--- src/rtl/text_pkg.sv ---
//------------------------------------------------------------------------------
// text_pkg : character codes and FSM encoding shared by the text cursor blocks
// Revision : 1.0
//------------------------------------------------------------------------------
`default_nettype none

package text_pkg;

  localparam logic [7:0] CHAR_BS    = 8'h08;
  localparam logic [7:0] CHAR_LF    = 8'h0A;
  localparam logic [7:0] CHAR_FF    = 8'h0C;
  localparam logic [7:0] CHAR_CR    = 8'h0D;
  localparam logic [7:0] CHAR_SPACE = 8'h20;
  localparam logic [7:0] PRINT_LO   = 8'h20;
  localparam logic [7:0] PRINT_HI   = 8'h7E;

  typedef enum logic [1:0] {
    ST_IDLE  = 2'd0,
    ST_WRITE = 2'd1,
    ST_ECHO  = 2'd2,
    ST_CLEAR = 2'd3
  } state_t;

endpackage

`default_nettype wire

--- src/rtl/cursor_next.sv ---
//------------------------------------------------------------------------------
// cursor_next : next cursor position and RAM write for one received byte
// Revision    : 1.0
//------------------------------------------------------------------------------
`default_nettype none

module cursor_next
  import text_pkg::*;
#(
  parameter int ROWS  = 4,
  parameter int COLS  = 32,
  parameter int ROW_W = 2,
  parameter int COL_W = 5
) (
  input  logic [ROW_W-1:0] row,
  input  logic [COL_W-1:0] col,
  input  logic [7:0]       char_in,
  output logic [ROW_W-1:0] nxt_row,
  output logic [COL_W-1:0] nxt_col,
  output logic             wr_en,
  output logic [ROW_W-1:0] wr_row,
  output logic [COL_W-1:0] wr_col,
  output logic [7:0]       wr_data,
  output logic             is_ff
);

  logic [ROW_W-1:0] row_inc;

  always_comb begin
    row_inc = (row == ROW_W'(ROWS - 1)) ? '0 : row + ROW_W'(1);

    nxt_row = row;
    nxt_col = col;
    wr_en   = 1'b0;
    wr_row  = row;
    wr_col  = col;
    wr_data = char_in;
    is_ff   = 1'b0;

    if (char_in >= PRINT_LO && char_in <= PRINT_HI) begin
      wr_en = 1'b1;
      if (col == COL_W'(COLS - 1)) begin
        nxt_col = '0;
        nxt_row = row_inc;
      end else begin
        nxt_col = col + COL_W'(1);
      end
    end else if (char_in == CHAR_CR || char_in == CHAR_LF) begin
      nxt_col = '0;
      nxt_row = row_inc;
    end else if (char_in == CHAR_BS) begin
      // Backspace blanks the cell it moves onto; at column 0 it is a no-op
      if (col != '0) begin
        nxt_col = col - COL_W'(1);
        wr_en   = 1'b1;
        wr_col  = col - COL_W'(1);
        wr_data = CHAR_SPACE;
      end
    end else if (char_in == CHAR_FF) begin
      is_ff = 1'b1;
    end
  end

endmodule

`default_nettype wire

--- src/rtl/text_cursor_ctrl.sv ---
//------------------------------------------------------------------------------
// text_cursor_ctrl : UART byte stream to character RAM writes, echo and clear
// Revision         : 1.0
//------------------------------------------------------------------------------
`default_nettype none

module text_cursor_ctrl
  import text_pkg::*;
#(
  parameter int COLS  = 32,
  parameter int ROWS  = 4,
  parameter int COL_W = 5,
  parameter int ROW_W = 2,
  parameter int ECHO  = 1
) (
  input  logic             clk,
  input  logic             reset,
  input  logic             rx_valid,
  input  logic [7:0]       rx_data,
  input  logic             clear_req,
  input  logic             tx_busy,
  output logic             ram_we,
  output logic [ROW_W-1:0] ram_row,
  output logic [COL_W-1:0] ram_col,
  output logic [7:0]       ram_data,
  output logic             tx_start,
  output logic [7:0]       tx_data,
  output logic [ROW_W-1:0] cur_row,
  output logic [COL_W-1:0] cur_col,
  output logic             busy,
  output logic             overflow
);

  localparam int CNT_W = ROW_W + COL_W;

  state_t           state_q, state_d;
  logic             pend_valid_q, pend_valid_d;
  logic [7:0]       pend_data_q, pend_data_d;
  logic [7:0]       cur_byte_q, cur_byte_d;
  logic [ROW_W-1:0] cur_row_q, cur_row_d;
  logic [COL_W-1:0] cur_col_q, cur_col_d;
  logic [CNT_W-1:0] clr_cnt_q, clr_cnt_d;
  logic             ram_we_q, ram_we_d;
  logic [ROW_W-1:0] ram_row_q, ram_row_d;
  logic [COL_W-1:0] ram_col_q, ram_col_d;
  logic [7:0]       ram_data_q, ram_data_d;
  logic             tx_start_q, tx_start_d;
  logic [7:0]       tx_data_q, tx_data_d;
  logic             busy_q, busy_d;
  logic             overflow_q, overflow_d;

  logic             pend_take;
  logic [7:0]       cn_byte;
  logic [ROW_W-1:0] cn_nxt_row, cn_wr_row;
  logic [COL_W-1:0] cn_nxt_col, cn_wr_col;
  logic [7:0]       cn_wr_data;
  logic             cn_wr_en, cn_is_ff;

  // In IDLE the RAM write is registered from the pending byte so it lands in WRITE
  assign cn_byte = (state_q == ST_IDLE) ? pend_data_q : cur_byte_q;

  cursor_next #(
    .ROWS  (ROWS),
    .COLS  (COLS),
    .ROW_W (ROW_W),
    .COL_W (COL_W)
  ) u_cursor_next (
    .row     (cur_row_q),
    .col     (cur_col_q),
    .char_in (cn_byte),
    .nxt_row (cn_nxt_row),
    .nxt_col (cn_nxt_col),
    .wr_en   (cn_wr_en),
    .wr_row  (cn_wr_row),
    .wr_col  (cn_wr_col),
    .wr_data (cn_wr_data),
    .is_ff   (cn_is_ff)
  );

  always_comb begin
    state_d      = state_q;
    pend_valid_d = pend_valid_q;
    pend_data_d  = pend_data_q;
    cur_byte_d   = cur_byte_q;
    cur_row_d    = cur_row_q;
    cur_col_d    = cur_col_q;
    clr_cnt_d    = clr_cnt_q;
    ram_we_d     = 1'b0;
    ram_row_d    = ram_row_q;
    ram_col_d    = ram_col_q;
    ram_data_d   = ram_data_q;
    tx_start_d   = 1'b0;
    tx_data_d    = tx_data_q;
    overflow_d   = overflow_q;
    pend_take    = 1'b0;

    case (state_q)
      ST_IDLE: begin
        if (clear_req) begin
          state_d = ST_CLEAR;
        end else if (pend_valid_q) begin
          pend_take  = 1'b1;
          cur_byte_d = pend_data_q;
          state_d    = ST_WRITE;
          ram_we_d   = cn_wr_en;
          ram_row_d  = cn_wr_row;
          ram_col_d  = cn_wr_col;
          ram_data_d = cn_wr_data;
        end
      end
      ST_WRITE: begin
        cur_row_d = cn_nxt_row;
        cur_col_d = cn_nxt_col;
        if (ECHO != 0) begin
          state_d = ST_ECHO;
          if (!tx_busy) begin
            tx_start_d = 1'b1;
            tx_data_d  = cur_byte_q;
          end
        end else begin
          state_d = cn_is_ff ? ST_CLEAR : ST_IDLE;
        end
      end
      ST_ECHO: begin
        // Leave once the pulse is on the output, so exactly one is issued
        if (tx_start_q) begin
          state_d = (cur_byte_q == CHAR_FF) ? ST_CLEAR : ST_IDLE;
        end else if (!tx_busy) begin
          tx_start_d = 1'b1;
          tx_data_d  = cur_byte_q;
        end
      end
      ST_CLEAR: begin
        if (clr_cnt_q == '1) begin
          state_d   = ST_IDLE;
          cur_row_d = '0;
          cur_col_d = '0;
        end else begin
          clr_cnt_d = clr_cnt_q + CNT_W'(1);
        end
      end
      default: state_d = ST_IDLE;
    endcase

    if (state_d == ST_CLEAR) begin
      if (state_q != ST_CLEAR) begin
        clr_cnt_d = '0;
      end
      ram_we_d               = 1'b1;
      ram_data_d             = CHAR_SPACE;
      {ram_row_d, ram_col_d} = clr_cnt_d;
    end

    if (pend_take) begin
      pend_valid_d = 1'b0;
    end
    if (rx_valid) begin
      if (!pend_valid_q || pend_take) begin
        pend_valid_d = 1'b1;
        pend_data_d  = rx_data;
      end else begin
        overflow_d = 1'b1;
      end
    end

    busy_d = (state_d != ST_IDLE);
  end

  always_ff @(posedge clk or posedge reset) begin
    if (reset) begin
      state_q      <= ST_IDLE;
      pend_valid_q <= 1'b0;
      pend_data_q  <= '0;
      cur_byte_q   <= '0;
      cur_row_q    <= '0;
      cur_col_q    <= '0;
      clr_cnt_q    <= '0;
      ram_we_q     <= 1'b0;
      ram_row_q    <= '0;
      ram_col_q    <= '0;
      ram_data_q   <= '0;
      tx_start_q   <= 1'b0;
      tx_data_q    <= '0;
      busy_q       <= 1'b0;
      overflow_q   <= 1'b0;
    end else begin
      state_q      <= state_d;
      pend_valid_q <= pend_valid_d;
      pend_data_q  <= pend_data_d;
      cur_byte_q   <= cur_byte_d;
      cur_row_q    <= cur_row_d;
      cur_col_q    <= cur_col_d;
      clr_cnt_q    <= clr_cnt_d;
      ram_we_q     <= ram_we_d;
      ram_row_q    <= ram_row_d;
      ram_col_q    <= ram_col_d;
      ram_data_q   <= ram_data_d;
      tx_start_q   <= tx_start_d;
      tx_data_q    <= tx_data_d;
      busy_q       <= busy_d;
      overflow_q   <= overflow_d;
    end
  end

  assign ram_we   = ram_we_q;
  assign ram_row  = ram_row_q;
  assign ram_col  = ram_col_q;
  assign ram_data = ram_data_q;
  assign tx_start = tx_start_q;
  assign tx_data  = tx_data_q;
  assign cur_row  = cur_row_q;
  assign cur_col  = cur_col_q;
  assign busy     = busy_q;
  assign overflow = overflow_q;

endmodule

`default_nettype wire

--- config.mk ---
export PLATFORM = ihp-sg13g2
export DESIGN_NAME = text_cursor_ctrl
export DESIGN_NICKNAME = d
export VERILOG_FILES = /design/src/rtl/text_pkg.sv /design/src/rtl/cursor_next.sv /design/src/rtl/text_cursor_ctrl.sv
export SDC_FILE = /design/constraint.sdc
export NUM_CORES = 1
export LEC_CHECK = 0
export ABC_AREA = 1
export BUFFER_PORTS_ARGS = -buffer_cell sg13g2_buf_2
export CAP_MARGIN = 15
export CORE_MARGIN = 25
export CORE_UTILIZATION = 35
export CTS_CLUSTER_SIZE = 6
export DETAILED_ROUTE_END_ITERATION = 7
export GPL_TIMING_DRIVEN = 0
export PLACE_DENSITY = 0.66
export SYNTH_ARGS = -nofsm -noshare
export SYNTH_HDL_FRONTEND = slang
export SYNTH_SLANG_ARGS = --single-unit
--- constraint.sdc ---
create_clock -name clk -period 1.15 [get_ports clk]
set_input_delay 0 -clock clk [delete_from_list [all_inputs] [get_ports clk]]
set_output_delay 0 -clock clk [all_outputs]
set_load 0.05 [all_outputs]
==> results.toml <==
[synth]
ys_top_cells_by_area = "dfrbpq_1 52%, nand2_1 15%, o21ai_1 6.7%, inv_1 4.3%, nor2_1 3.5%"
synth_area_mm2 = 0.00567
yosysSeqAreaShare_pct = 51.8
yosysWarnings = 1
synth_top_cell_area_share_pct = 51.8
synth_top_flop_cell = "dfrbpq_1"
yosys.cell_count.top_type = "nand2_1"
ys_types = 26
yosysTopAreaCell = "dfrbpq_1"
netlist_instances = 395
syn_nets = 408
ys_seq_elements = 60
synth_common_cells = "118 x nand2_1, 60 x dfrbpq_1, 45 x inv_1, 42 x o21ai_1, 27 x nor2_1"
syn_area_per_cell_um2 = 14.4

[cells_and_area]
fill_cells = 889
final_layout_size_suffix_gt1_share_pct = 32.3
fin_nets = 572
register_area_mm2 = 0.00295
antenna_cells = 0
syn_to_final_growth_pct = 42.4
multi_input_area_mm2 = 0.00254

[clock_network]
numCtsBuffers = 17
cts-htree-levels = 4
insertion_delay_ps = 340
cts_tree = "built"
clock_sinks = 60
clockBufferDepth = 2
clkTransAtPathRegs_ps = 30
cts-root-buf = "buf_4"

[flow_run]
drv_cap = 0

[global_routing]
grt_pass1_wl_um = 21200
grt_antenna_before_repair = 0
grt_max_degree = 17
overflow = 0
grt_pass1_vias = 3223
track_usage_pct = 6.08

[drt]
wl_per_cell_um = 24.2
drtPass1Iterations = 4
drt-vias-per-instance = 5.49
via_count = 3142
finalWirelength_um = 13800
drtIter0Drc = 220
ant_nets = 0
route.detailed.drc = 0

[timing]
slew_violations = 0
max_freq_mhz = 735
period_share_pct = 118
min_period_ps = 1360
setup_viol = 50
fin_ws_ps = -211
hold_slack_ps = 23.6
finClkSkew_ps = 7.07
slew-limit-headroom_pct = 89.4
worst_pin_slew_ps = 266
drv_fanout = 1
rsz0062_at_grt = "yes"
setup_tns_ps = -5770
hold_violations = 0

[floorplan]
dieArea_mm2 = 0.0314
core_mm2 = 0.0158
die_w_um = 177
initial_core_util_pct = 35.9
die_h_um = 177
rows = 33
n_tap_cell = 0
io_pins = 47

[setup_path]
crit_slowest_cell = "dfrbpq_2"
crit_path_end_kind = "flop"
cp.required_ps = 1370
path_cells = "nor2_2 -> buf_8 -> buf_8 -> buf_16 -> nand2_2 -> o21ai_1 -> nand2_1 -> nor2_2 -> nand2_2 -> nand2_2 -> nand2_2 -> nand2_2 -> nand2_2 -> nand2_2 -> nand2_1 -> nand2_1"
cp_common_cell = "nand2_2"
start_kind = "flop"
rr_worst_depth = 16
path_max_fanout = 8
cp.arrival_ps = 1580
slowest_delay_ps = 200
worstSetupPathType = "reg2reg"

[power]
irDropWorstVdd_mv = 9.07
p_sw_mw = 0.728
power.combinational.fraction_pct = 2.1
p_int_mw = 3.98
p_seq_share_pct = 59.2
power.density_mw_per_mm2 = 583
p_sw_share_pct = 15.5
clkPwrFrac_pct = 38.7
p_leak_nw = 547

[placement]
gp_congestion = 0.502
numPortBuffers = 46
dp_hpwl_um = 9510

[outcome]
status = "finished with violations"
violations = "fanout limit, setup timing"

[min_path]
hold_class = "in2async"
==> state kept, by name (all words and copies together) (netlist names) <==
register      count
cur_col           5
ram_data          8
cur_byte_q        8
state_q           2
clr_cnt_q         7
busy              1
tx_start          1
ram_row           2
overflow          1
ram_col           5
pend_valid_q      1
pend_data_q       8
tx_data           8
cur_row           2
ram_we            1
==> path summary, 6_finish.rpt <==
path	start	slack [ps]	end
worst max-delay path	state_q[0]	-210	cur_row[1]
worst min-delay path	reset	20	ram_data[5]
worst max register to register	state_q[0]	-210	cur_row[1]
worst min register to register	tx_data[6]	290	tx_data[6]
max in group asynchronous	reset	260	busy
min in group clk	clear_req	80	busy
==> power by group through the flow <==
stage	Combinational (mW)	Sequential, mW	Clock, mW
2_1_floorplan	0.0407	2.80	0
3_3_place_gp	0.0656	2.81	0
3_5_place_dp	0.0766	2.81	0
4_1_cts	0.0998	2.78	1.84
5_1_grt	0.109	2.78	1.96
6_report	0.0992	2.78	1.82
==> kinds of logic (layout without fill, tap and decap cells) <==
kind of cell | count (synthesis) | after routing | synth area share [%]
buf+inv | 59 | 236 | 6.69
mux | 3 | 3 | 0.960
compound gates | 61 | 61 | 9.89
xor+xnor | 4 | 4 | 1.02
simple gates | 208 | 208 | 29.6
flops | 60 | 60 | 51.8
==> placed cells by master, fill, tap and decap left out, drive strengths merged, types with 3 or more instances in the layout <==
cell type and n:
nand2 135, o21ai 42, mux2 3, nor3 3, nand2b 10, dfrbpq 60, a21oi 17, nor2b 7
nand3 18, nor2 32, dlygate4sd3 10, inv 57, buf 169
==> final cells by class <==
type | instances | area share [%]
sequential | 60 | 36.5
multi-input combinational | 276 | 31.4
timing repair buffer | 147 | 20.2
clock buffer | 28 | 5.84
inverter | 53 | 4.22
buffer | 4 | 1.44
clock inverter | 4 | 0.270
==> per-layer routing <==
metal | up-vias | wire length [um] | GRT usage, %
Metal1 | 1630 | - | -
Metal2 | 1412 | 7640 | 15.8
Metal5 | - | 0 | 0
Metal3 | 100 | 5620 | 9.17
Metal4 | 0 | 591 | 0.114
==> worst max-delay path: cells and delay by family (launching register included) <==
kind | cells | cell delay (ps)
AND/OR/NAND/NOR | 12 | 770
buffers and inverters | 3 | 250
flip-flops | 1 | 200
AO/OA/AOI/OAI | 1 | 40
==> metrics by stage <==
step	std cells	worst slack [ps]	power [mW]	utilization [%]	area (um^2)
2_1_floorplan	395	1.08	2.84	-	5680
3_3_place_gp	441	-203	2.87	38.6	6100
3_5_place_dp	462	-865	2.88	39.5	6250
4_1_cts	560	-143	4.72	49.8	7870
5_1_grt	572	-303	4.85	51.1	8070
6_report	572	-211	4.70	51.1	8070
==> what timing repair did <==
item | 4_1_cts | 5_1_grt
setup endpoints to repair | 59 | 56
hold buffers | 10 | 0
pin swaps | 24 | 23
setup buffers | 57 | 15
endpoints found under the hold margin | 15 | 0
resized for setup | 95 | 28
No activity file was read; power rests on OpenSTA's default activity.
